===== src/rtl/tempsensor_sim_bank_if.sv =====
// Bus bundle for the simulated temperature sensor bank: control/inject
// inputs and the sampled temperature, strobe, alarm and counter outputs.
interface tempsensor_sim_bank_if #(
    parameter int NUM_CH = 3,
    parameter int WIDTH  = 8
);
    logic                    enable;
    logic                    load_en;
    logic [3:0]              load_ch;
    logic [WIDTH-1:0]        load_val;
    logic [NUM_CH*WIDTH-1:0] temp_flat;
    logic                    temp_valid;
    logic [NUM_CH-1:0]       alarm;
    logic [15:0]             sample_cnt;

    // Stimulus side: drives control/inject, observes sensor outputs.
    modport master (
        output enable, load_en, load_ch, load_val,
        input  temp_flat, temp_valid, alarm, sample_cnt
    );

    // Sensor bank side.
    modport slave (
        input  enable, load_en, load_ch, load_val,
        output temp_flat, temp_valid, alarm, sample_cnt
    );
endinterface


===== src/rtl/tempsensor_sim_bank.sv =====
// Bank of simulated temperature sensors. A shared prescaler produces update
// ticks; each channel walks a sawtooth or triangle between T_MIN and T_MAX,
// can be overwritten through the inject port, and raises a hysteretic
// over-temperature alarm.

// One sensor channel: waveform state, inject override and alarm flag.
module tempsensor_sim_ch #(
    parameter int WIDTH    = 8,
    parameter int T_MIN    = 30,
    parameter int T_MAX    = 90,
    parameter int STEP     = 1,
    parameter int MODE     = 0,
    parameter int START    = 30,
    parameter int ALARM_HI = 80,
    parameter int ALARM_LO = 70
) (
    input  logic             tempclk,
    input  logic             rst,
    input  logic             tick,
    input  logic             load,
    input  logic [WIDTH-1:0] load_val,
    output logic [WIDTH-1:0] temp,
    output logic             alarm
);
    // One extra bit so cur+STEP never wraps, even for injected values near 2^WIDTH.
    localparam int EW = WIDTH + 1;
    localparam logic [EW-1:0]    E_STEP  = EW'(STEP);
    localparam logic [EW-1:0]    E_MIN   = EW'(T_MIN);
    localparam logic [EW-1:0]    E_MAX   = EW'(T_MAX);
    // cur-STEP >= T_MIN (signed) is the same as cur >= T_MIN+STEP for unsigned cur.
    localparam logic [EW-1:0]    E_DN    = EW'(T_MIN + STEP);
    localparam logic [WIDTH-1:0] W_START = WIDTH'(START);
    localparam logic [WIDTH-1:0] W_HI    = WIDTH'(ALARM_HI);
    localparam logic [WIDTH-1:0] W_LO    = WIDTH'(ALARM_LO);

    logic          dir_up;
    logic          nxt_dir;
    logic [EW-1:0] cur;
    logic [EW-1:0] up_sum;
    logic [EW-1:0] dn_dif;
    logic [EW-1:0] nxt_e;
    logic          up_ok;
    logic          dn_ok;
    logic          unused_top;

    assign cur        = {1'b0, temp};
    assign up_sum     = cur + E_STEP;
    assign dn_dif     = cur - E_STEP;
    assign up_ok      = (up_sum <= E_MAX);
    assign dn_ok      = (cur >= E_DN);
    // Every selected next value is <= max(T_MAX, cur), so the top bit is always 0.
    assign unused_top = nxt_e[WIDTH];

    // Next waveform value and direction for a tick.
    always_comb begin
        nxt_e   = cur;
        nxt_dir = dir_up;
        if (MODE == 0) begin
            nxt_e   = up_ok ? up_sum : E_MIN;
            nxt_dir = 1'b1;
        end else if (dir_up) begin
            if (up_ok) begin
                nxt_e = up_sum;
            end else begin
                nxt_dir = 1'b0;
                nxt_e   = dn_ok ? dn_dif : E_MIN;
            end
        end else begin
            if (dn_ok) begin
                nxt_e = dn_dif;
            end else begin
                nxt_dir = 1'b1;
                nxt_e   = up_ok ? up_sum : E_MAX;
            end
        end
    end

    // Channel value/direction: inject wins over a tick; inject restarts upward.
    always_ff @(posedge tempclk or posedge rst) begin
        if (rst) begin
            temp   <= W_START;
            dir_up <= 1'b1;
        end else if (load) begin
            temp   <= load_val;
            dir_up <= 1'b1;
        end else if (tick) begin
            temp   <= nxt_e[WIDTH-1:0];
            dir_up <= nxt_dir;
        end
    end

    // Hysteretic alarm sampled from the current value (one cycle behind it).
    always_ff @(posedge tempclk or posedge rst) begin
        if (rst) begin
            alarm <= 1'b0;
        end else if (temp >= W_HI) begin
            alarm <= 1'b1;
        end else if (temp <= W_LO) begin
            alarm <= 1'b0;
        end
    end
endmodule

module tempsensor_sim_bank #(
    parameter int NUM_CH     = 3,
    parameter int WIDTH      = 8,
    parameter int T_MIN      = 30,
    parameter int T_MAX      = 90,
    parameter int STEP       = 1,
    parameter int START_BASE = 30,
    parameter int START_INC  = 10,
    parameter int MODE       = 0,
    parameter int PRESCALE   = 1,
    parameter int ALARM_HI   = 80,
    parameter int ALARM_LO   = 70
) (
    input  logic                  tempclk,
    input  logic                  rst,
    tempsensor_sim_bank_if.slave  bus
);
    localparam int PW = (PRESCALE > 1) ? $clog2(PRESCALE) : 1;
    localparam logic [PW-1:0] P_LAST = PW'(PRESCALE - 1);

    // Reject parameter sets the channel arithmetic does not cover.
    if (NUM_CH < 1 || NUM_CH > 16 || PRESCALE < 1 || STEP < 1 ||
        STEP > T_MAX - T_MIN || ALARM_LO >= ALARM_HI ||
        START_BASE + (NUM_CH - 1) * START_INC > T_MAX) begin : g_bad_params
        $error("tempsensor_sim_bank: illegal parameter combination");
    end

    logic [PW-1:0]                 pcnt;
    logic                          tick;
    logic [NUM_CH-1:0][WIDTH-1:0]  temps;
    logic [NUM_CH-1:0]             alarms;

    assign tick = bus.enable && (pcnt == P_LAST);

    // Prescaler: runs only while enabled, wraps to 0 on the tick cycle.
    always_ff @(posedge tempclk or posedge rst) begin
        if (rst) begin
            pcnt <= '0;
        end else if (bus.enable) begin
            pcnt <= tick ? '0 : pcnt + PW'(1);
        end
    end

    // Update strobe and tick counter, aligned with the new channel values.
    always_ff @(posedge tempclk or posedge rst) begin
        if (rst) begin
            bus.temp_valid <= 1'b0;
            bus.sample_cnt <= '0;
        end else begin
            bus.temp_valid <= tick;
            if (tick) begin
                bus.sample_cnt <= bus.sample_cnt + 16'd1;
            end
        end
    end

    for (genvar i = 0; i < NUM_CH; i++) begin : g_ch
        logic load;
        // An out-of-range load_ch matches no channel and is dropped.
        assign load = bus.load_en && (bus.load_ch == 4'(i));

        tempsensor_sim_ch #(
            .WIDTH    (WIDTH),
            .T_MIN    (T_MIN),
            .T_MAX    (T_MAX),
            .STEP     (STEP),
            .MODE     (MODE),
            .START    (START_BASE + i * START_INC),
            .ALARM_HI (ALARM_HI),
            .ALARM_LO (ALARM_LO)
        ) u_ch (
            .tempclk  (tempclk),
            .rst      (rst),
            .tick     (tick),
            .load     (load),
            .load_val (bus.load_val),
            .temp     (temps[i]),
            .alarm    (alarms[i])
        );
    end

    assign bus.temp_flat = temps;
    assign bus.alarm     = alarms;
endmodule

===== src/flat_wrapper.sv =====
// flat-port wrapper written by rule: the top's interface ports become plain ports
module tempsensor_sim_bank_flat 
#(
    parameter int NUM_CH     = 3,
    parameter int WIDTH      = 8,
    parameter int T_MIN      = 30,
    parameter int T_MAX      = 90,
    parameter int STEP       = 1,
    parameter int START_BASE = 30,
    parameter int START_INC  = 10,
    parameter int MODE       = 0,
    parameter int PRESCALE   = 1,
    parameter int ALARM_HI   = 80,
    parameter int ALARM_LO   = 70
)
  (tempclk, rst, bus_enable, bus_load_en, bus_load_ch, bus_load_val, bus_temp_flat, bus_temp_valid, bus_alarm, bus_sample_cnt);
  tempsensor_sim_bank_if #(.NUM_CH(NUM_CH), .WIDTH(WIDTH)) bus_i ();
  input  logic tempclk;
  input  logic rst;
  input wire logic [$bits(bus_i.enable)-1:0] bus_enable;
  input wire logic [$bits(bus_i.load_en)-1:0] bus_load_en;
  input wire logic [$bits(bus_i.load_ch)-1:0] bus_load_ch;
  input wire logic [$bits(bus_i.load_val)-1:0] bus_load_val;
  output wire logic [$bits(bus_i.temp_flat)-1:0] bus_temp_flat;
  output wire logic [$bits(bus_i.temp_valid)-1:0] bus_temp_valid;
  output wire logic [$bits(bus_i.alarm)-1:0] bus_alarm;
  output wire logic [$bits(bus_i.sample_cnt)-1:0] bus_sample_cnt;
  assign bus_i.enable = bus_enable;
  assign bus_i.load_en = bus_load_en;
  assign bus_i.load_ch = bus_load_ch;
  assign bus_i.load_val = bus_load_val;
  assign bus_temp_flat = bus_i.temp_flat;
  assign bus_temp_valid = bus_i.temp_valid;
  assign bus_alarm = bus_i.alarm;
  assign bus_sample_cnt = bus_i.sample_cnt;
  tempsensor_sim_bank #(.NUM_CH(NUM_CH), .WIDTH(WIDTH), .T_MIN(T_MIN), .T_MAX(T_MAX), .STEP(STEP), .START_BASE(START_BASE), .START_INC(START_INC), .MODE(MODE), .PRESCALE(PRESCALE), .ALARM_HI(ALARM_HI), .ALARM_LO(ALARM_LO)) u_core (.tempclk(tempclk), .rst(rst), .bus(bus_i));
endmodule

===== config.mk =====
export PLATFORM = asap7
export DESIGN_NAME = tempsensor_sim_bank_flat
export DESIGN_NICKNAME = d
export VERILOG_FILES = /design/src/rtl/tempsensor_sim_bank_if.sv /design/src/rtl/tempsensor_sim_bank.sv /design/src/flat_wrapper.sv
export SDC_FILE = /design/constraint.sdc
export NUM_CORES = 1
export LEC_CHECK = 0
export BUFFER_PORTS_ARGS = -buffer_cell BUFx2_ASAP7_75t_R
export CORE_ASPECT_RATIO = 0.7
export CORE_UTILIZATION = 51
export CORNER = TC
export CTS_CLUSTER_DIAMETER = 10
export DETAILED_ROUTE_END_ITERATION = 8
export GPL_ROUTABILITY_DRIVEN = 1
export GPL_TIMING_DRIVEN = 0
export HOLD_SLACK_MARGIN = 2.0
export PLACE_DENSITY = 0.79
export SLEW_MARGIN = 20
export SYNTH_ARGS = -nofsm -noshare
export SYNTH_HDL_FRONTEND = slang
export SYNTH_SLANG_ARGS = --single-unit

===== constraint.sdc =====
# times in ps, capacitances in fF
create_clock -name tempclk -period 271 [get_ports tempclk]
set_clock_uncertainty 15 [all_clocks]
set_input_delay 67.75 -clock tempclk [delete_from_list [all_inputs] [get_ports tempclk]]
set_output_delay 67.75 -clock tempclk [all_outputs]
set_load 2 [all_outputs]

==> impl_metrics.json, run 1 <==
{
  "status": "complete, but fails checks",
  "violations": "setup timing",
  "slew_violations": 0,
  "setup_slack_ps": -16.0,
  "gr-total-overflow": 0,
  "io_buffers": 59,
  "clock-root-buffer": "BUFx2",
  "reg2reg_slack_ps": -16,
  "place_ws_ps": -46.5,
  "vias": 3331,
  "synth_top_area_share": 0.434,
  "hpwl_microns": 656,
  "drt_iter0_drc": 96,
  "cts.path.max_buffers": 2,
  "crit_type": "reg2reg",
  "clock-sinks": 45,
  "grt_max_degree": 26,
  "ys_top_cells_by_area": "DFFASRHQNx1 43%, INVx1 6.2%, XNOR2x2 5.7%, AO21x1 5.6%, AND3x1 4.9%",
  "worstSkewPairLatency_ps": 56,
  "grt_usage": 0.0907,
  "nets": 455,
  "drv_cap": 0,
  "final_util": 0.714,
  "placedInstanceArea_sq_um": 47.4,
  "first_pass_iters": 4,
  "vdd.ir_drop.worst_v": 0.00775,
  "seqPwrFrac": 0.317,
  "p_sw_frac": 0.378,
  "rows": 26,
  "cts_buffers": 5,
  "p_per_area_mw_per_mm2": 19700,
  "routed-wl-m4_microns": 140,
  "io_pins": 60,
  "crit_arrival_ps": 309,
  "max_freq_mhz": 3480,
  "seq_area_frac_synth": 0.434,
  "wl_per_cell_microns": 1.80,
  "grt_pass1_vias": 2935,
  "synthesis.instances": 288,
  "worstMarginPinSlew_ps": 111,
  "grt_pass1_wl_microns": 1360,
  "drc_errors": 0,
  "power_mw": 1.03,
  "die_y_microns": 9.35,
  "setup_viol": 10,
  "p_clk_frac": 0.112,
  "final_cell_mix": "68 x BUFx2, 50 x INVx1, 49 x BUFx3",
  "clk_pin_slew_ps": 41,
  "comb_power_share": 0.570,
  "layout_commonest_cell": "BUFx2",
  "hold_path_class": "in2async",
  "start_util": 0.538,
  "fin_crit_sh": 1.06,
  "drive_gt1_frac": 0.418,
  "fp.dieW_microns": 12.5,
  "wl_m2_microns": 302,
  "syn_area_sq_um": 39.3,
  "power.switching_mw": 0.390,
  "hold_viol": 0,
  "slew_headroom": 0.652,
  "fin_crit_ps": 287,
  "num_antenna_cells": 0,
  "core_area_sq_um": 73.2,
  "rsz0062_at_grt": "yes",
  "ys_seq_elements": 45,
  "area_growth_pct": 32.8,
  "fin_setup_tns_ps": -62.3,
  "gp_congestion": 0.569,
  "synth_area_per_cell_sq_um": 0.137,
  "die_area_sq_um": 117,
  "yosysWarnings": 1,
  "synth_cell_types": 29,
  "route.m3.wl_microns": 410,
  "wirelength_microns": 888,
  "routed_via_density": 6.77,
  "htree_levels": 2,
  "internal_power_mw": 0.640,
  "worstPathRequired_ps": 293,
  "power_leakage_nw": 42.2,
  "stdcell_area_sq_um": 52.2,
  "critPathLaunchType": "flop",
  "cts_tree": "done",
  "ant_nets": 0,
  "endpoint_kind": "flop",
  "synth_top_area_cell": "DFFASRHQNx1",
  "cp_max_fo": 5
}
-- final timing paths --
kind	from	to	cells after the start
min in group tempclk	bus_load_val[3]	u_core.g_ch[2].u_ch.temp[3]	2
max	u_core.bus.sample_cnt[1]	u_core.bus.sample_cnt[15]	5
min	rst	u_core.bus.sample_cnt[15]	2
max in group asynchronous	rst	u_core.g_ch[0].u_ch.temp[1]	3
max reg2reg	u_core.bus.sample_cnt[1]	u_core.bus.sample_cnt[15]	5
min reg2reg	u_core.bus.sample_cnt[15]	u_core.bus.sample_cnt[15]	1
-- per-stage QoR --
step / hold slack (ps) / instances
6_report: 11.3 / 492
5_1_grt: 8.72 / 492
4_1_cts: 3.68 / 472
3_5_place_dp: 42.4 / 444
3_3_place_gp: 41.1 / 443
2_1_floorplan: 39.1 / 332
-- state kept, by name, summed over array words and instances (netlist names) --
signal and flops:
u_core.g_ch.u_ch.temp 24, u_core.pcnt 1, u_core.bus.temp_valid 1, u_core.g_ch.u_ch.alarm 3, u_core.bus.sample_cnt 16
-- area by class of cell --
type | instances | area [sq um]
clock buffers | 8 | 0.846
repair buffers | 100 | 8.31
well taps | 52 | 1.52
flip-flops and latches | 45 | 17.1
fillers | 390 | 20.9
multi-input cells | 171 | 18.7
plain buffers | 15 | 1.25
inverters | 56 | 2.55
tie cells | 45 | 1.97
-- critical path, cell delays in order, from the launching register on --
cell and delay [ps]:
DFFASRHQNx1 68, OR2x2 30, OR5x1 55, OR5x1 57, NOR2x1 19, XNOR2x1 23
-- synthesized netlist by cell type, drive strengths merged --
cell / instances
OR5: 5
XNOR2: 16
OR2: 9
AOI221: 1
OA21: 9
OA22: 7
AND2: 7
AND4: 4
OR3: 13
AOI21: 2
BUF: 15
AO22: 3
OAI21: 11
OR4: 5
AOI211: 1
AO211: 2
DFFASRHQN: 45
OA211: 5
AO32: 3
INV: 56
OAI22: 6
NOR2: 9
AND3: 22
NOR3: 1
AO21: 25
NAND2: 4
AO221: 1
TIEHI: 1
-- timing repair --
action	in CTS	in global routing
pin swaps	7	9
setup buffers	20	19
gates resized for setup	7	17
setup endpoints to repair	26	33
hold endpoints to repair	0	1
hold buffers	0	1
-- power groups by stage --
stage | clock network (mW) | logic (mW) | registers [mW]
floorplan | 0 | 0.367 | 0.339
global placement | 0 | 0.464 | 0.351
detailed placement | 0 | 0.471 | 0.352
CTS | 0.117 | 0.536 | 0.329
global route | 0.121 | 0.611 | 0.331
finish | 0.116 | 0.588 | 0.327
-- logic make-up after synthesis --
family	Yosys count	share of synthesized area
and+or+nand+nor	79	0.185
AOI/OAI and AO/OA	76	0.225
buffers and inverters	71	0.0901
DFF	45	0.434
xor gates and xnor gates	16	0.0660
other	1	0.00111
-- routing by layer --
metal  vias up  GRT usage  part of all wire
M1        1225          -                 -
M2        1749      0.222              0.34
M6           0          0                 0
M7           -          0                 0
M3         312      0.168              0.46
M5           0     0.0248             0.037
M4          45     0.0308              0.16
Power figures use the tool's default switching activity.
==> run 2, diff against run 1 <==
--- a/config.mk
+++ b/config.mk
@@ -7,14 +7,14 @@
 export LEC_CHECK = 0
 export BUFFER_PORTS_ARGS = -buffer_cell BUFx2_ASAP7_75t_R
 export CORE_ASPECT_RATIO = 0.7
-export CORE_UTILIZATION = 51
+export CORE_UTILIZATION = 60
 export CORNER = TC
 export CTS_CLUSTER_DIAMETER = 10
 export DETAILED_ROUTE_END_ITERATION = 8
 export GPL_ROUTABILITY_DRIVEN = 1
 export GPL_TIMING_DRIVEN = 0
 export HOLD_SLACK_MARGIN = 2.0
-export PLACE_DENSITY = 0.79
+export PLACE_DENSITY = 0.87
 export SLEW_MARGIN = 20
 export SYNTH_ARGS = -nofsm -noshare
 export SYNTH_HDL_FRONTEND = slang
==> constraint.sdc (replaced) <==
# times in ps, capacitances in fF
create_clock -name tempclk -period 340 [get_ports tempclk]
set_clock_uncertainty 15 [all_clocks]
set_input_delay 85 -clock tempclk [delete_from_list [all_inputs] [get_ports tempclk]]
set_output_delay 85 -clock tempclk [all_outputs]
set_load 2 [all_outputs]
==> run 2 against run 1 <==
  * The flow now finishes without violations
  * Sequential power is 15% lower
  * Utilization is 6.0 points higher
  * Sequential share of layout area is 2.7 points higher
  * Worst hold slack better by 3.4 ps
  * Flip-flop and latch count stayed put
  * Combinational power is 36% lower
==> impl_metrics.json, run 2 (synthesis gave the netlist of run 1 again) <==
{
  "status": "finished, final reports clean",
  "drv_cap": 0,
  "max_freq_mhz": 3210,
  "clock-sinks": 45,
  "setup_slack_ps": 28.8,
  "crit_type": "reg2reg",
  "drive_gt1_frac": 0.344,
  "largest_reg_flops": 24,
  "fp.dieW_microns": 11.7,
  "wl_per_cell_microns": 1.86,
  "htree_levels": 2,
  "clock-root-buffer": "BUFx2",
  "worstPathRequired_ps": 367,
  "reg2reg_slack_ps": 29,
  "endpoint_kind": "flop",
  "die_area_sq_um": 102,
  "place_ws_ps": 7.02,
  "die_y_microns": 8.77,
  "worstMarginPinSlew_ps": 71.9,
  "grt_max_degree": 24,
  "vias": 3140,
  "reg_top3": "u_core.g_ch.u_ch.temp (24), u_core.bus.sample_cnt (16), u_core.g_ch.u_ch.alarm (3)",
  "reg2reg_to": "u_core.bus.sample_cnt[15]",
  "vdd.ir_drop.worst_v": 0.00504,
  "largest_register": "u_core.g_ch.u_ch.temp",
  "grt_pass1_wl_microns": 1360,
  "io_pins": 60,
  "placed_cells": 441,
  "comb_power_share": 0.508,
  "ctsHoldBuffers": 0,
  "critPathLaunchType": "flop",
  "clk_pin_slew_ps": 49,
  "p_per_area_mw_per_mm2": 15400,
  "crit_path_start": "u_core.bus.sample_cnt[0]",
  "slew_violations": 0,
  "crit_end": "u_core.bus.sample_cnt[15]",
  "hold_viol": 0,
  "rsz0062_at_grt": "no",
  "p_clk_frac": 0.118,
  "rows": 24,
  "hold_slack_ps": 14.7,
  "postCtsResizedCells": 0,
  "routed_via_density": 6.99,
  "cts_tree": "done",
  "worstRegToRegCells": 5,
  "num_antenna_cells": 0,
  "timing.rr.start": "u_core.bus.sample_cnt[0]",
  "internal_power_mw": 0.442,
  "area_growth_pct": 22.6,
  "gp_congestion": 0.560,
  "power_leakage_nw": 34.8,
  "seqPwrFrac": 0.374,
  "drc_errors": 0,
  "crit_arrival_ps": 338,
  "fin_crit_sh": 0.915,
  "wirelength_microns": 833,
  "power.switching_mw": 0.300,
  "hpwl_microns": 649,
  "cts.path.max_buffers": 2,
  "slew_headroom": 0.775,
  "p_sw_frac": 0.404,
  "final_cell_mix": "79 x BUFx2, 55 x INVx1, 45 x DFFASRHQNx1, 45 x TIEHIx1, 25 x AO21x1",
  "core_area_sq_um": 62.3,
  "setup_viol": 0,
  "power_mw": 0.741,
  "gr-total-overflow": 0,
  "cts_buffers": 5,
  "layout_commonest_cell": "BUFx2",
  "first_pass_iters": 3,
  "final_cells": 449,
  "grt_pass1_vias": 2872,
  "cp_max_fo": 6,
  "nets": 416,
  "grt_usage": 0.103,
  "io_buffers": 59,
  "fin_crit_ps": 311,
  "cts_setup_buffers": 0,
  "start_util": 0.632,
  "ant_nets": 0,
  "worstSkewPairLatency_ps": 59,
  "drt_iter0_drc": 61,
  "final_util": 0.774,
  "hold_path_class": "in2async"
}
==> run 2: changes by cell type in the layout (fill, tap and decap cells not counted), sizes merged <==
cell | previous run | this run
INV | 56 | 58
BUF | 123 | 82
==> run 2: through the flow <==
step	instance area (sq um)	setup TNS [ps]
after detailed placement	47.4	0
after CTS	48.2	0
final	48.2	0
after floorplan	41.3	0
after global routing	48.2	0
after global placement	47.0	-51.0
==> run 2: power groups by stage <==
stage	sequential (mW)	clock, mW	combinational [mW]
finish	0.277	0.0872	0.377
global route	0.283	0.0907	0.394
CTS	0.276	0.0869	0.378
detailed placement	0.281	0	0.376
global placement	0.279	0	0.369
floorplan	0.271	0	0.293
==> run 2: worst max-delay path: stages, from the launching register on <==
cell and delay, ps:
DFFASRHQNx1 76, OR2x2 32, OR5x1 65, OR5x1 62
NOR2x1 19, XNOR2x1 23
==> run 2: final cells by class <==
cell class,count,area (sq um)
buffer,15,1.09
clock buffer,6,0.569
clock inverter,2,0.204
fill,329,14.1
inverter,56,2.46
multi-input combinational,171,18.7
sequential,45,17.1
tap,48,1.40
tie,45,1.97
timing repair buffer,61,4.77
==> run 2: layer usage <==
| metal | vias up | wire [microns] | global-route usage |
|---|---|---|---|
| M1 | 1147 | - | - |
| M2 | 1652 | 275 | 0.249 |
| M6 | 0 | 0 | 0 |
| M5 | 0 | 27 | 0.0269 |
| M3 | 298 | 401 | 0.196 |
| M4 | 43 | 127 | 0.0303 |
| M7 | - | 0 | 0 |
==> run 2: worst min path at each step <==
stage	cells past startpoint	slack, ps	start	end
finish	2	15	rst	u_core.g_ch[2].u_ch.temp[6]
global route	2	12	rst	u_core.g_ch[2].u_ch.temp[7]
CTS	2	15	rst	u_core.g_ch[2].u_ch.temp[6]
detailed placement	1	44	u_core.bus.sample_cnt[15]	u_core.bus.sample_cnt[15]
global placement	1	41	u_core.pcnt	u_core.pcnt
floorplan	1	39	u_core.pcnt	u_core.pcnt
